File: src/rtl/tron_dir_input_if.sv
// Bus bundle for tron_dir_input: active-low button nibbles and enable in,
// one-hot directions and per-player change strobes out.
interface tron_dir_input_if #(
  parameter int NUM_PLAYERS = 2
);
  logic [4*NUM_PLAYERS-1:0] data;
  logic                     enable;
  logic [5*NUM_PLAYERS-1:0] dir;
  logic [NUM_PLAYERS-1:0]   dir_change;

  modport master (
    output data,
    output enable,
    input  dir,
    input  dir_change
  );

  modport slave (
    input  data,
    input  enable,
    output dir,
    output dir_change
  );
endinterface

File: src/rtl/tron_dir_input.sv
// Per-player Tron direction input: synchronise, debounce, decode one-hot direction.
// Define TRON_NO_REVERSE_EN to ignore 180-degree reversal requests.
module tron_dir_input #(
  parameter int NUM_PLAYERS     = 2,
  parameter int DEBOUNCE_CYCLES = 4
) (
  input  logic             clk,
  input  logic             reset,
  tron_dir_input_if.slave  bus
);

  localparam int                CNT_W   = (DEBOUNCE_CYCLES < 1) ? 1 : $clog2(DEBOUNCE_CYCLES + 1);
  localparam logic [CNT_W-1:0]  CNT_MAX = CNT_W'(DEBOUNCE_CYCLES);
  localparam logic [4:0]        DIR_IDLE = 5'b00001;

  logic [5*NUM_PLAYERS-1:0] dir_all;
  logic [NUM_PLAYERS-1:0]   change_all;

  genvar gi;
  generate
    for (gi = 0; gi < NUM_PLAYERS; gi++) begin : g_player
      logic [3:0]       sync1_reg, sync2_reg, last_reg;
      logic [3:0]       stable_reg, stable_next;
      logic [CNT_W-1:0] cnt_reg, cnt_next, run;
      logic [4:0]       dir_reg, dir_next;
      logic             dir_change_reg, change_next;
      logic [4:0]       req;
      logic             req_valid;
      logic             blocked;

      always_ff @(posedge clk or posedge reset) begin
        if (reset) begin
          sync1_reg      <= '0;
          sync2_reg      <= '0;
          last_reg       <= '0;
          stable_reg     <= '0;
          cnt_reg        <= '0;
          dir_reg        <= DIR_IDLE;
          dir_change_reg <= 1'b0;
        end else begin
          sync1_reg      <= ~bus.data[4*gi +: 4];
          sync2_reg      <= sync1_reg;
          last_reg       <= sync2_reg;
          stable_reg     <= stable_next;
          cnt_reg        <= cnt_next;
          dir_reg        <= dir_next;
          dir_change_reg <= change_next;
        end
      end

      // run = consecutive edges the synchronised pattern has differed from
      // stable while holding one value; a new value restarts it at 1.
      always_comb begin
        stable_next = stable_reg;
        cnt_next    = '0;
        run         = '0;
        if (sync2_reg != stable_reg) begin
          if (sync2_reg != last_reg)
            run = CNT_W'(1);
          else if (cnt_reg >= CNT_MAX)
            run = CNT_MAX;
          else
            run = cnt_reg + CNT_W'(1);
          if (run >= CNT_MAX)
            stable_next = sync2_reg;
          else
            cnt_next = run;
        end
      end

      always_comb begin
        req       = DIR_IDLE;
        req_valid = 1'b0;
        case (stable_reg)
          4'b0001: begin req = 5'b00010; req_valid = 1'b1; end
          4'b0010: begin req = 5'b10000; req_valid = 1'b1; end
          4'b0100: begin req = 5'b01000; req_valid = 1'b1; end
          4'b1000: begin req = 5'b00100; req_valid = 1'b1; end
          default: begin req = DIR_IDLE; req_valid = 1'b0; end
        endcase
      end

`ifdef TRON_NO_REVERSE_EN
      // Opposite of req: swap up/down and left/right; idle never matches.
      assign blocked = req_valid && (dir_reg == {req[3], req[4], req[1], req[2], 1'b0});
`else
      assign blocked = 1'b0;
`endif

      always_comb begin
        change_next = bus.enable && req_valid && (req != dir_reg) && !blocked;
        dir_next    = change_next ? req : dir_reg;
      end

      assign dir_all[5*gi +: 5] = dir_reg;
      assign change_all[gi]     = dir_change_reg;
    end
  endgenerate

  assign bus.dir        = dir_all;
  assign bus.dir_change = change_all;

endmodule

File: src/flat_wrapper.sv
// flat-port wrapper written by rule: the top's interface ports become plain ports
module tron_dir_input_flat 
#(
  parameter int NUM_PLAYERS     = 2,
  parameter int DEBOUNCE_CYCLES = 4
)
  (clk, reset, bus_data, bus_enable, bus_dir, bus_dir_change);
  tron_dir_input_if #(.NUM_PLAYERS(NUM_PLAYERS)) bus_i ();
  input  logic clk;
  input  logic reset;
  input wire logic [$bits(bus_i.data)-1:0] bus_data;
  input wire logic [$bits(bus_i.enable)-1:0] bus_enable;
  output wire logic [$bits(bus_i.dir)-1:0] bus_dir;
  output wire logic [$bits(bus_i.dir_change)-1:0] bus_dir_change;
  assign bus_i.data = bus_data;
  assign bus_i.enable = bus_enable;
  assign bus_dir = bus_i.dir;
  assign bus_dir_change = bus_i.dir_change;
  tron_dir_input #(.NUM_PLAYERS(NUM_PLAYERS), .DEBOUNCE_CYCLES(DEBOUNCE_CYCLES)) u_core (.clk(clk), .reset(reset), .bus(bus_i));
endmodule
File: config.mk
export PLATFORM = asap7
export DESIGN_NAME = tron_dir_input_flat
export DESIGN_NICKNAME = d
export VERILOG_FILES = /design/src/rtl/tron_dir_input_if.sv /design/src/rtl/tron_dir_input.sv /design/src/flat_wrapper.sv
export SDC_FILE = /design/constraint.sdc
export NUM_CORES = 1
export LEC_CHECK = 0
export BUFFER_PORTS_ARGS = -buffer_cell BUFx2_ASAP7_75t_R
export CELL_PAD_IN_SITES_DETAIL_PLACEMENT = 1
export CELL_PAD_IN_SITES_GLOBAL_PLACEMENT = 2
export CORE_AREA = 1 1 10 10.2
export CORNER = BC
export DETAILED_ROUTE_END_ITERATION = 16
export DIE_AREA = 0 0 11 11.2
export PLACE_DENSITY_LB_ADDON = 0.1
export SLEW_MARGIN = 10
export SYNTH_ARGS = -nofsm -noshare
export SYNTH_HDL_FRONTEND = slang
export SYNTH_SLANG_ARGS = --single-unit
File: constraint.sdc
# times in ps, capacitances in fF
create_clock -name clk -period 320 [get_ports clk]
set_input_delay 64 -clock clk [delete_from_list [all_inputs] [get_ports clk]]
set_output_delay 64 -clock clk [all_outputs]
set_load 10 [all_outputs]
== After elaboration in Yosys (flattened, before gate mapping) ==
Cells that the tools add are included.

* Output and inout port bits: 12
* Bits in latches: 0
* Memories kept: 0
* RAM bits: 0
* Memory bits (read-only): 0
* Input bits: 11
* Logic and storage cells: 58
* Bits in registers: 50

* Shift-type cells: 0
* Multipliers: 0
* Add/sub/neg operators: 2
* Muxes and demuxes: 14
* Divide/modulo/power cells: 0
* $lt $le $gt $ge: 4
* Reduce and logical (&&, ||, !) cells: 8
* Equal/unequal tests: 14
* Bitwise operators: 2

{| class="wikitable"
|+ Operator list
! kind !! count
|-
| $pmux W5 S4 || 2
|-
| $mux W3 || 10
|-
| $ne A4 B4 Y1 || 4
|-
| $ge A3 B3 Y1 const B || 4
|-
| $ne A5 B5 Y1 || 2
|-
| $eq A4 B1 Y1 const B || 2
|-
| $eq A4 B2 Y1 const B || 2
|-
| $eq A4 B3 Y1 const B || 2
|-
| $eq A4 B4 Y1 const B || 2
|-
| $not A4 Y4 || 2
|-
| $reduce_or A4 Y1 || 2
|-
| $add A3 B1 Y3 const B || 2
|-
| $logic_and A1 B1 Y1 || 4
|-
| $reduce_and A2 Y1 || 2
|-
| $mux W1 || 2
|}

== Longest topological paths before layout ==
Gate-level depths: netlist of the first run.

* Depth in word-level cells: 7
* Gate-level depth with buffers: 7
* Mapped depth without buffers: 6

== Least setup slack after synthesis of the first run ==
Ideal clock, no wire load.

* Path type: reg2reg
* Start point: register u_core.g_player[0].dir_reg[4]
* End point: register u_core.g_player[0].dir_reg[2]
* Data required time: 304.9 ps
* Path buffers: 0
* Stages on the path, launching flop included: 7
* Arrival: 183.4 ps
* Setup slack: 121.5 ps
* Clock period less this slack: 198.5 ps
* Setup time: 15.1 ps
* Cell sequence: DFFASRHQNx1 > INVx1 > AND4x1 > OA211x2 > NOR2x1 > OA211x2 > AOI21x1

* Longest elaborated chain between the ends: 2

{| class="wikitable"
|+ RTL lines
! element !! RTL line !! RTL
|-
| from (decl) || tron_dir_input.sv:25 || <nowiki>logic [4:0] dir_reg, dir_next;</nowiki>
|-
| from (signal assigned) || tron_dir_input.sv:46 || <nowiki>dir_reg <= dir_next;</nowiki>
|-
| $ne A5 B5 Y1 || tron_dir_input.sv:91 || <nowiki>change_next = bus.enable && req_valid && (req != dir_reg) && !blocked;</nowiki>
|-
| $logic_and A1 B1 Y1 || tron_dir_input.sv:91 ||
|}

No other way between the ends.
A chain may end at the register's enable or synchronous reset.

== Worst setup path after layout of the first run ==
* Start point: register u_core.g_player[1].stable_reg[3]
* End point: register u_core.g_player[1].dir_reg[3]

* Longest elaborated chain between the ends: 5
* Elaborated cells between the ends (all ways): 10
* Those cells by class: eq/ne: 5; mux: 2; reduce/logical: 3

{| class="wikitable"
|+ RTL lines
! element !! RTL line !! RTL
|-
| from (decl) || tron_dir_input.sv:23 || <nowiki>logic [3:0] stable_reg, stable_next;</nowiki>
|-
| from (signal assigned) || tron_dir_input.sv:44 || <nowiki>stable_reg <= stable_next;</nowiki>
|-
| parallel branches: the longest is 5 deep, another holds $pmux W5 S4 || n/a ||
|-
| to (signal assigned) || tron_dir_input.sv:46 ||
|-
| to (decl) || tron_dir_input.sv:25 ||
|}

Parallel ways; which one is timed is not known.

==> impl_metrics.csv, run 1 <==
group,metric,value,unit
floorplan,io_pins,23,
timing,hold_violations,0,
final_layout,largest_reg_flops,10,
final_layout,stdcell_count,357,
synth,syn_inst,224,
timing,hold_slack,21.5,ps
timing,tightest_slew,81.7,ps
route,drt-initial-drc-count,44,
worst_setup_path,critPathRequiredTime,348,ps
floorplan,core,79.9,um^2
floorplan,rows,33,
synth,synth.distinct_cells,31,
clock_network,h-tree-depth,2,
grt,grt_pass1_wl,842,um
worst_hold_path,hold_depth,2,
timing,fin_setup_tns,0,ps
synth,yosys.area.top_type,"DFFASRHQNx1",
route,routed_via_density,5.46,
outcome,status,"complete, no violations",
route,drc_errors,0,
grt,grt_pass1_vias,1937,
clock_network,cts_tree,"done",
place,place.gp.congestion,0.531,
pwr,ir_drop,3.19,mV
grt,gr-usage-all-layers,5.18,%
place,place_inst,349,
synth,yosysWarnings,1,
worst_setup_path,critPathLaunchType,"flop",
synth,ys_top_cells_by_count,"49 x INVx1, 48 x DFFASRHQNx1, 18 x XOR2x2",
timing,rsz0062_at_grt,"false",
final_layout,drive_above_1_share,30.2,%
place,place_ws,106,ps
worst_setup_path,reg2reg_depth,6,
worst_setup_path,rr_endpoint,"u_core.g_player[1].dir_reg[3]$_DFFE_PP0P_",
route,vias,1948,
final_layout,syn_to_final_growth,15.5,%
synth,synth_area,34.6,um^2
timing,period_share,68.2,%
timing,period_minus_slack,218,ps
pwr,p_per_area,19500,mW/mm^2
synth,synth_seq_cells,48,
clock_network,clk_path_buf_depth,2,
route,routed_wl,470,um
route,first_pass_iters,4,
worst_setup_path,crit_path_start,"u_core.g_player[1].stable_reg[3]$_DFFE_PP0P_",
synth,syn_area_per_cell,0.155,um^2
grt,grt-ovfl-total,0,
synth,synth_top_area_share,52.6,%
clock_network,clock_latency,41,ps
clock_network,cts_root_buf,"BUFx2",
timing,fmax,4580,MHz
synth,synthArstFlopShare,100,%
timing,worst_slack,102,ps
route,drtAntennaViolNets,0,
worst_setup_path,r2r-start,"u_core.g_player[1].stable_reg[3]$_DFFE_PP0P_",
worst_setup_path,critical_path_arrival,247,ps
timing,maxSlewHeadroom,74.5,%
clock_network,cts_sinks,48,
synth,ys_seq_area_share,52.6,%
clock_network,path_clk_slew,33,ps
worst_setup_path,crit_path_max_fanout,11,
timing,worst_clock_skew,4.62,ps
floorplan,die-height,11.2,um
clock_network,hold_buffers,0,
worst_setup_path,critPathKind,"reg -> reg",
clock_network,post-cts-setup-buffers,0,
grt,grt_max_degree,22,
place,dp_hpwl,370,um
synth,synthFlopType,"DFFASRHQNx1",
final_layout,nets,301,
worst_setup_path,r2r_slack,102,ps
timing,slew_viol_final,0,
worst_setup_path,endpoint_kind,"flop",
final_layout,n_antenna_cell,0,
timing,setup_viol_count_final,0,
job,maxCapViolCount,0,
worst_hold_path,min-delay-path-class,"in -> reg",
floorplan,die_area,123,um^2
clock_network,cts_buffers,5,
synth,yosysMostFrequentCell,"INVx1",
worst_setup_path,crit_end,"u_core.g_player[1].dir_reg[3]$_DFFE_PP0P_",
floorplan,die_w,11,um
pwr,finalPower,781,uW
place,port_buffers,22,
pwr,power.leakage,18.6,nW
synth,ys_top_cells_by_area,"DFFASRHQNx1 53%, XOR2x2 8.3%, INVx1 6.2%",
clock_network,post_cts_resized,0,
floorplan,initial_core_util,43.3,%
route,post_drt_wl_per_cell,1.32,um
==> stage by stage <==
stage	util (%)	area [um^2]
4_1_cts	50.1	40.0
3_5_place_dp	49.0	39.1
3_3_place_gp	49.0	39.1
6_report	50.1	40.0
5_1_grt	50.1	40.0
2_1_floorplan	-	36.7
==> routing by layer <==
layer  track usage [%]  up-vias  wire length [um]
M6                   0        0                 0
M5                1.24        0                 8
M2                11.3     1106               199
M1                   -      778                 -
M4                1.98       10                30
M7                   0        -                 0
M3                10.8       54               232
==> cells by family (layout without fill, tap and decap cells) <==
kind of cell / count (synthesis) / count (layout) / share of synthesized area, %
other: 1 / 48 / 0.126
buffers and inverters: 62 / 82 / 10.2
XOR/XNOR: 21 / 21 / 9.81
flip-flops: 48 / 48 / 52.6
AO/OA/AOI/OAI: 34 / 34 / 11.8
AND/OR/NAND/NOR: 58 / 58 / 15.5
==> where the power goes <==
part	switching [mW]	internal (mW)
registers	0.0555	0.229
logic	0.197	0.167
clock network	0.0732	0.0596
==> worst min path at each step <==
stage / startpoint / to / slack [ps]
floorplan: u_core.g_player[0].sync1_reg[0]$_DFF_PP0_ / u_core.g_player[0].sync2_reg[0]$_DFF_PP0_ / 31
global placement: u_core.g_player[0].sync1_reg[3]$_DFF_PP0_ / u_core.g_player[0].sync2_reg[3]$_DFF_PP0_ / 31
detailed placement: u_core.g_player[0].sync1_reg[3]$_DFF_PP0_ / u_core.g_player[0].sync2_reg[3]$_DFF_PP0_ / 31
CTS: bus_data[6] / u_core.g_player[1].sync1_reg[2]$_DFF_PP0_ / 20
global route: bus_data[6] / u_core.g_player[1].sync1_reg[2]$_DFF_PP0_ / 18
finish: bus_data[7] / u_core.g_player[1].sync1_reg[3]$_DFF_PP0_ / 21
==> placed cells by master (no fill, tap or decap), types with 2 or more instances in the layout <==
master	netlist	layout
OR3x1	7	7
NAND2x1	11	11
OR4x1	6	6
INVx1	49	49
NOR2x1	4	4
OA211x2	6	6
AO31x2	2	2
XOR2x1	2	2
AOI21x1	3	3
AO21x1	5	5
AO221x1	2	2
AND2x2	12	12
DFFASRHQNx1	48	48
AND3x1	9	9
XOR2x2	18	18
TIEHIx1	1	48
BUFx2	5	27
OR2x2	2	2
AND4x1	4	4
OA21x2	12	12
==> final cells by class <==
| type | count | area [um^2] |
|---|---|---|
| Fill cell | 533 | 39.9 |
| Sequential cell | 48 | 18.2 |
| Multi-Input combinational cell | 113 | 12.8 |
| Inverter | 50 | 2.20 |
| Tie cell | 48 | 2.10 |
| Tap cell | 66 | 1.92 |
| Timing Repair Buffer | 24 | 1.84 |
| Clock buffer | 7 | 0.773 |
| Clock inverter | 1 | 0.102 |
==> critical path: stages, from the launching register on <==
cell         delay (ps)
DFFASRHQNx1          77
XOR2x1               31
NAND2x1              10
AO221x1              31
AO31x2               27
AND2x2               17
AO21x1               11
Note: power is estimated with default switching activity, not from simulation.
==> run 2: changes to the inputs <==
--- a/config.mk
+++ b/config.mk
@@ -8,10 +8,10 @@
 export BUFFER_PORTS_ARGS = -buffer_cell BUFx2_ASAP7_75t_R
 export CELL_PAD_IN_SITES_DETAIL_PLACEMENT = 1
 export CELL_PAD_IN_SITES_GLOBAL_PLACEMENT = 2
-export CORE_AREA = 1 1 10 10.2
+export CORE_AREA = 1 1 10.8 11
 export CORNER = BC
 export DETAILED_ROUTE_END_ITERATION = 16
-export DIE_AREA = 0 0 11 11.2
+export DIE_AREA = 0 0 11.8 12
 export PLACE_DENSITY_LB_ADDON = 0.1
 export SLEW_MARGIN = 10
 export SYNTH_ARGS = -nofsm -noshare
==> constraint.sdc (replaced) <==
# times in ps, capacitances in fF
create_clock -name clk -period 200 [get_ports clk]
set_input_delay 40 -clock clk [delete_from_list [all_inputs] [get_ports clk]]
set_output_delay 40 -clock clk [all_outputs]
set_load 10 [all_outputs]
==> run 2 against run 1 <==
Net effect: final cell count rose by 11%; sequential power rose by 49%; core utilization fell by 5.0 points; die area up 15%; count of clock-buffer cells in the layout shrank 2; critical path type unchanged.
==> impl_metrics.csv, run 2 (synthesis results as in run 1) <==
group,metric,value,unit
route,drt-m2-wl,208,um
route,post_drt_wl_per_cell,1.28,um
timing,setup_viol_count_final,0,
timing,maxSlewHeadroom,77.0,%
route,vias,2067,
final_layout,multi_input_area,12.8,um^2
clock_network,path_clk_slew,34,ps
clock_network,cts_tree,"done",
timing,tightest_slew,73.5,ps
timing,worst_clock_skew,3.81,ps
grt,grt_pass1_wl,904,um
place,dp_hpwl,414,um
floorplan,die_area,142,um^2
pwr,ir_drop,8.20,mV
worst_setup_path,critPathRequiredTime,232,ps
place,placed_cell_area,41.3,um^2
place,place.gp.congestion,0.518,
worst_hold_path,min-delay-path-class,"in -> async",
worst_setup_path,reg2reg_depth,6,
clock_network,cts_root_buf,"BUFx2",
clock_network,clk_path_buf_depth,2,
worst_setup_path,rr_endpoint,"u_core.g_player[0].dir_reg[1]$_DFFE_PP0P_",
clock_network,h-tree-depth,2,
final_layout,final_cell_mix,"49 x INVx1, 48 x DFFASRHQNx1, 48 x TIEHIx1",
route,drc_errors,0,
worst_setup_path,crit_path_max_fanout,9,
timing,period_minus_slack,194,ps
floorplan,die_w,11.8,um
worst_setup_path,r2r_slack,6,ps
timing,hold_slack,4.95,ps
worst_setup_path,critical_path_arrival,226,ps
floorplan,rows,36,
outcome,status,"complete, no violations",
grt,gr-usage-all-layers,4.84,%
final_layout,nets,334,
route,drtAntennaViolNets,0,
worst_setup_path,r2r-start,"u_core.g_player[0].stable_reg[1]$_DFFE_PP0P_",
clock_network,clock_latency,43,ps
final_layout,syn_to_final_growth,23.7,%
timing,period_share,96.8,%
route,first_pass_iters,3,
grt,grt-ovfl-total,0,
final_layout,final_common_cell,"INVx1",
grt,grt_pass1_vias,2131,
final_layout,register_area,18.2,um^2
final_layout,drive_above_1_share,37.3,%
clock_network,cts_sinks,48,
timing,fmax,5170,MHz
pwr,p_per_area,29600,mW/mm^2
route,dr_wl_m4,33,um
pwr,power.leakage,21.6,nW
worst_setup_path,endpoint_kind,"flop",
floorplan,initial_core_util,36.4,%
timing,slew_viol_final,0,
floorplan,core,95.0,um^2
route,routed_via_density,5.22,
route,dr_wl_m3,256,um
clock_network,cts_buffers,5,
final_layout,n_antenna_cell,0,
clock_network,post_cts_resized,0,
timing,hold_violations,0,
floorplan,die-height,12,um
floorplan,io_pins,23,
final_layout,fillers,641,
grt,grt_max_degree,17,
worst_setup_path,critPathLaunchType,"flop",
place,port_buffers,22,
route,routed_wl,508,um
job,maxCapViolCount,0,
final_layout,design_area,42.8,um^2
timing,rsz0062_at_grt,"true",
worst_setup_path,critPathKind,"reg -> reg",
route,drt-initial-drc-count,80,
final_layout,largest_reg_flops,10,
timing,fin_setup_tns,0,ps
-- run 2: timing repair --
action | 4_1_cts | 5_1_grt
endpoints found under the hold margin | 8 | 0
hold buffers | 8 | 0
pin swaps | 0 | 1
endpoints found under the setup margin | 3 | 6
setup buffers | 1 | 2
-- run 2: routing by layer --
layer	up-vias	GRT usage (%)	share of wire [%]
M6	0	0	0
M7	-	0	0
M4	12	2.00	6.5
M2	1159	10.6	41
M5	0	1.37	2.0
M3	52	9.76	50
M1	844	-	-
-- run 2: worst max-delay path by stage --
stage,startpoint,end,slack [ps]
4_1_cts,u_core.g_player[1].stable_reg[1]$_DFFE_PP0P_,u_core.g_player[1].dir_reg[2]$_DFFE_PP0P_,5
6_report,u_core.g_player[0].stable_reg[1]$_DFFE_PP0P_,u_core.g_player[0].dir_reg[1]$_DFFE_PP0P_,6
5_1_grt,u_core.g_player[0].stable_reg[2]$_DFFE_PP0P_,u_core.g_player[0].dir_reg[4]$_DFFE_PP0P_,-0.5
2_1_floorplan,u_core.g_player[0].dir_reg[4]$_DFFE_PP0P_,u_core.g_player[0].dir_reg[2]$_DFFE_PP0P_,1
3_3_place_gp,u_core.g_player[0].stable_reg[2]$_DFFE_PP0P_,u_core.g_player[0].dir_reg[4]$_DFFE_PP0P_,3
3_5_place_dp,u_core.g_player[0].stable_reg[2]$_DFFE_PP0P_,u_core.g_player[0].dir_reg[1]$_DFFE_PP0P_,0.9
-- run 2: report_power, final --
part | leakage, nW | switching (mW) | internal (mW)
registers | 5.43 | 0.0577 | 0.367
logic | 15.7 | 0.357 | 0.311
clock network | 0.429 | 0.128 | 0.0464
total | 21.6 | 0.542 | 0.725
-- run 2: cell type report --
| type | count | area share (%) |
|---|---|---|
| tie | 48 | 4.90 |
| clock inverter | 3 | 0.647 |
| timing repair buffer | 57 | 11.0 |
| multi-input combinational | 113 | 30.0 |
| inverter | 50 | 5.14 |
| clock buffer | 5 | 0.851 |
| tap | 72 | 4.90 |
| sequential | 48 | 42.5 |
-- run 2: worst max-delay path, cell delays in order, from the launching register on --
cell and delay, ps:
DFFASRHQNx1 47, BUFx6f 18, AND4x1 27, XNOR2x2 26, OR3x1 27, OA211x2 25
AOI21x1 9
-- run 2: metrics by stage --
step	worst slack (ps)	utilization, %	instances	power, mW
final	6.50	45.1	396	1.27
after floorplan	1.50	-	271	1.00
after global placement	3.47	43.4	377	1.09
after global routing	-0.485	45.1	396	1.32
after detailed placement	0.898	43.4	377	1.10
after CTS	4.98	44.8	394	1.27
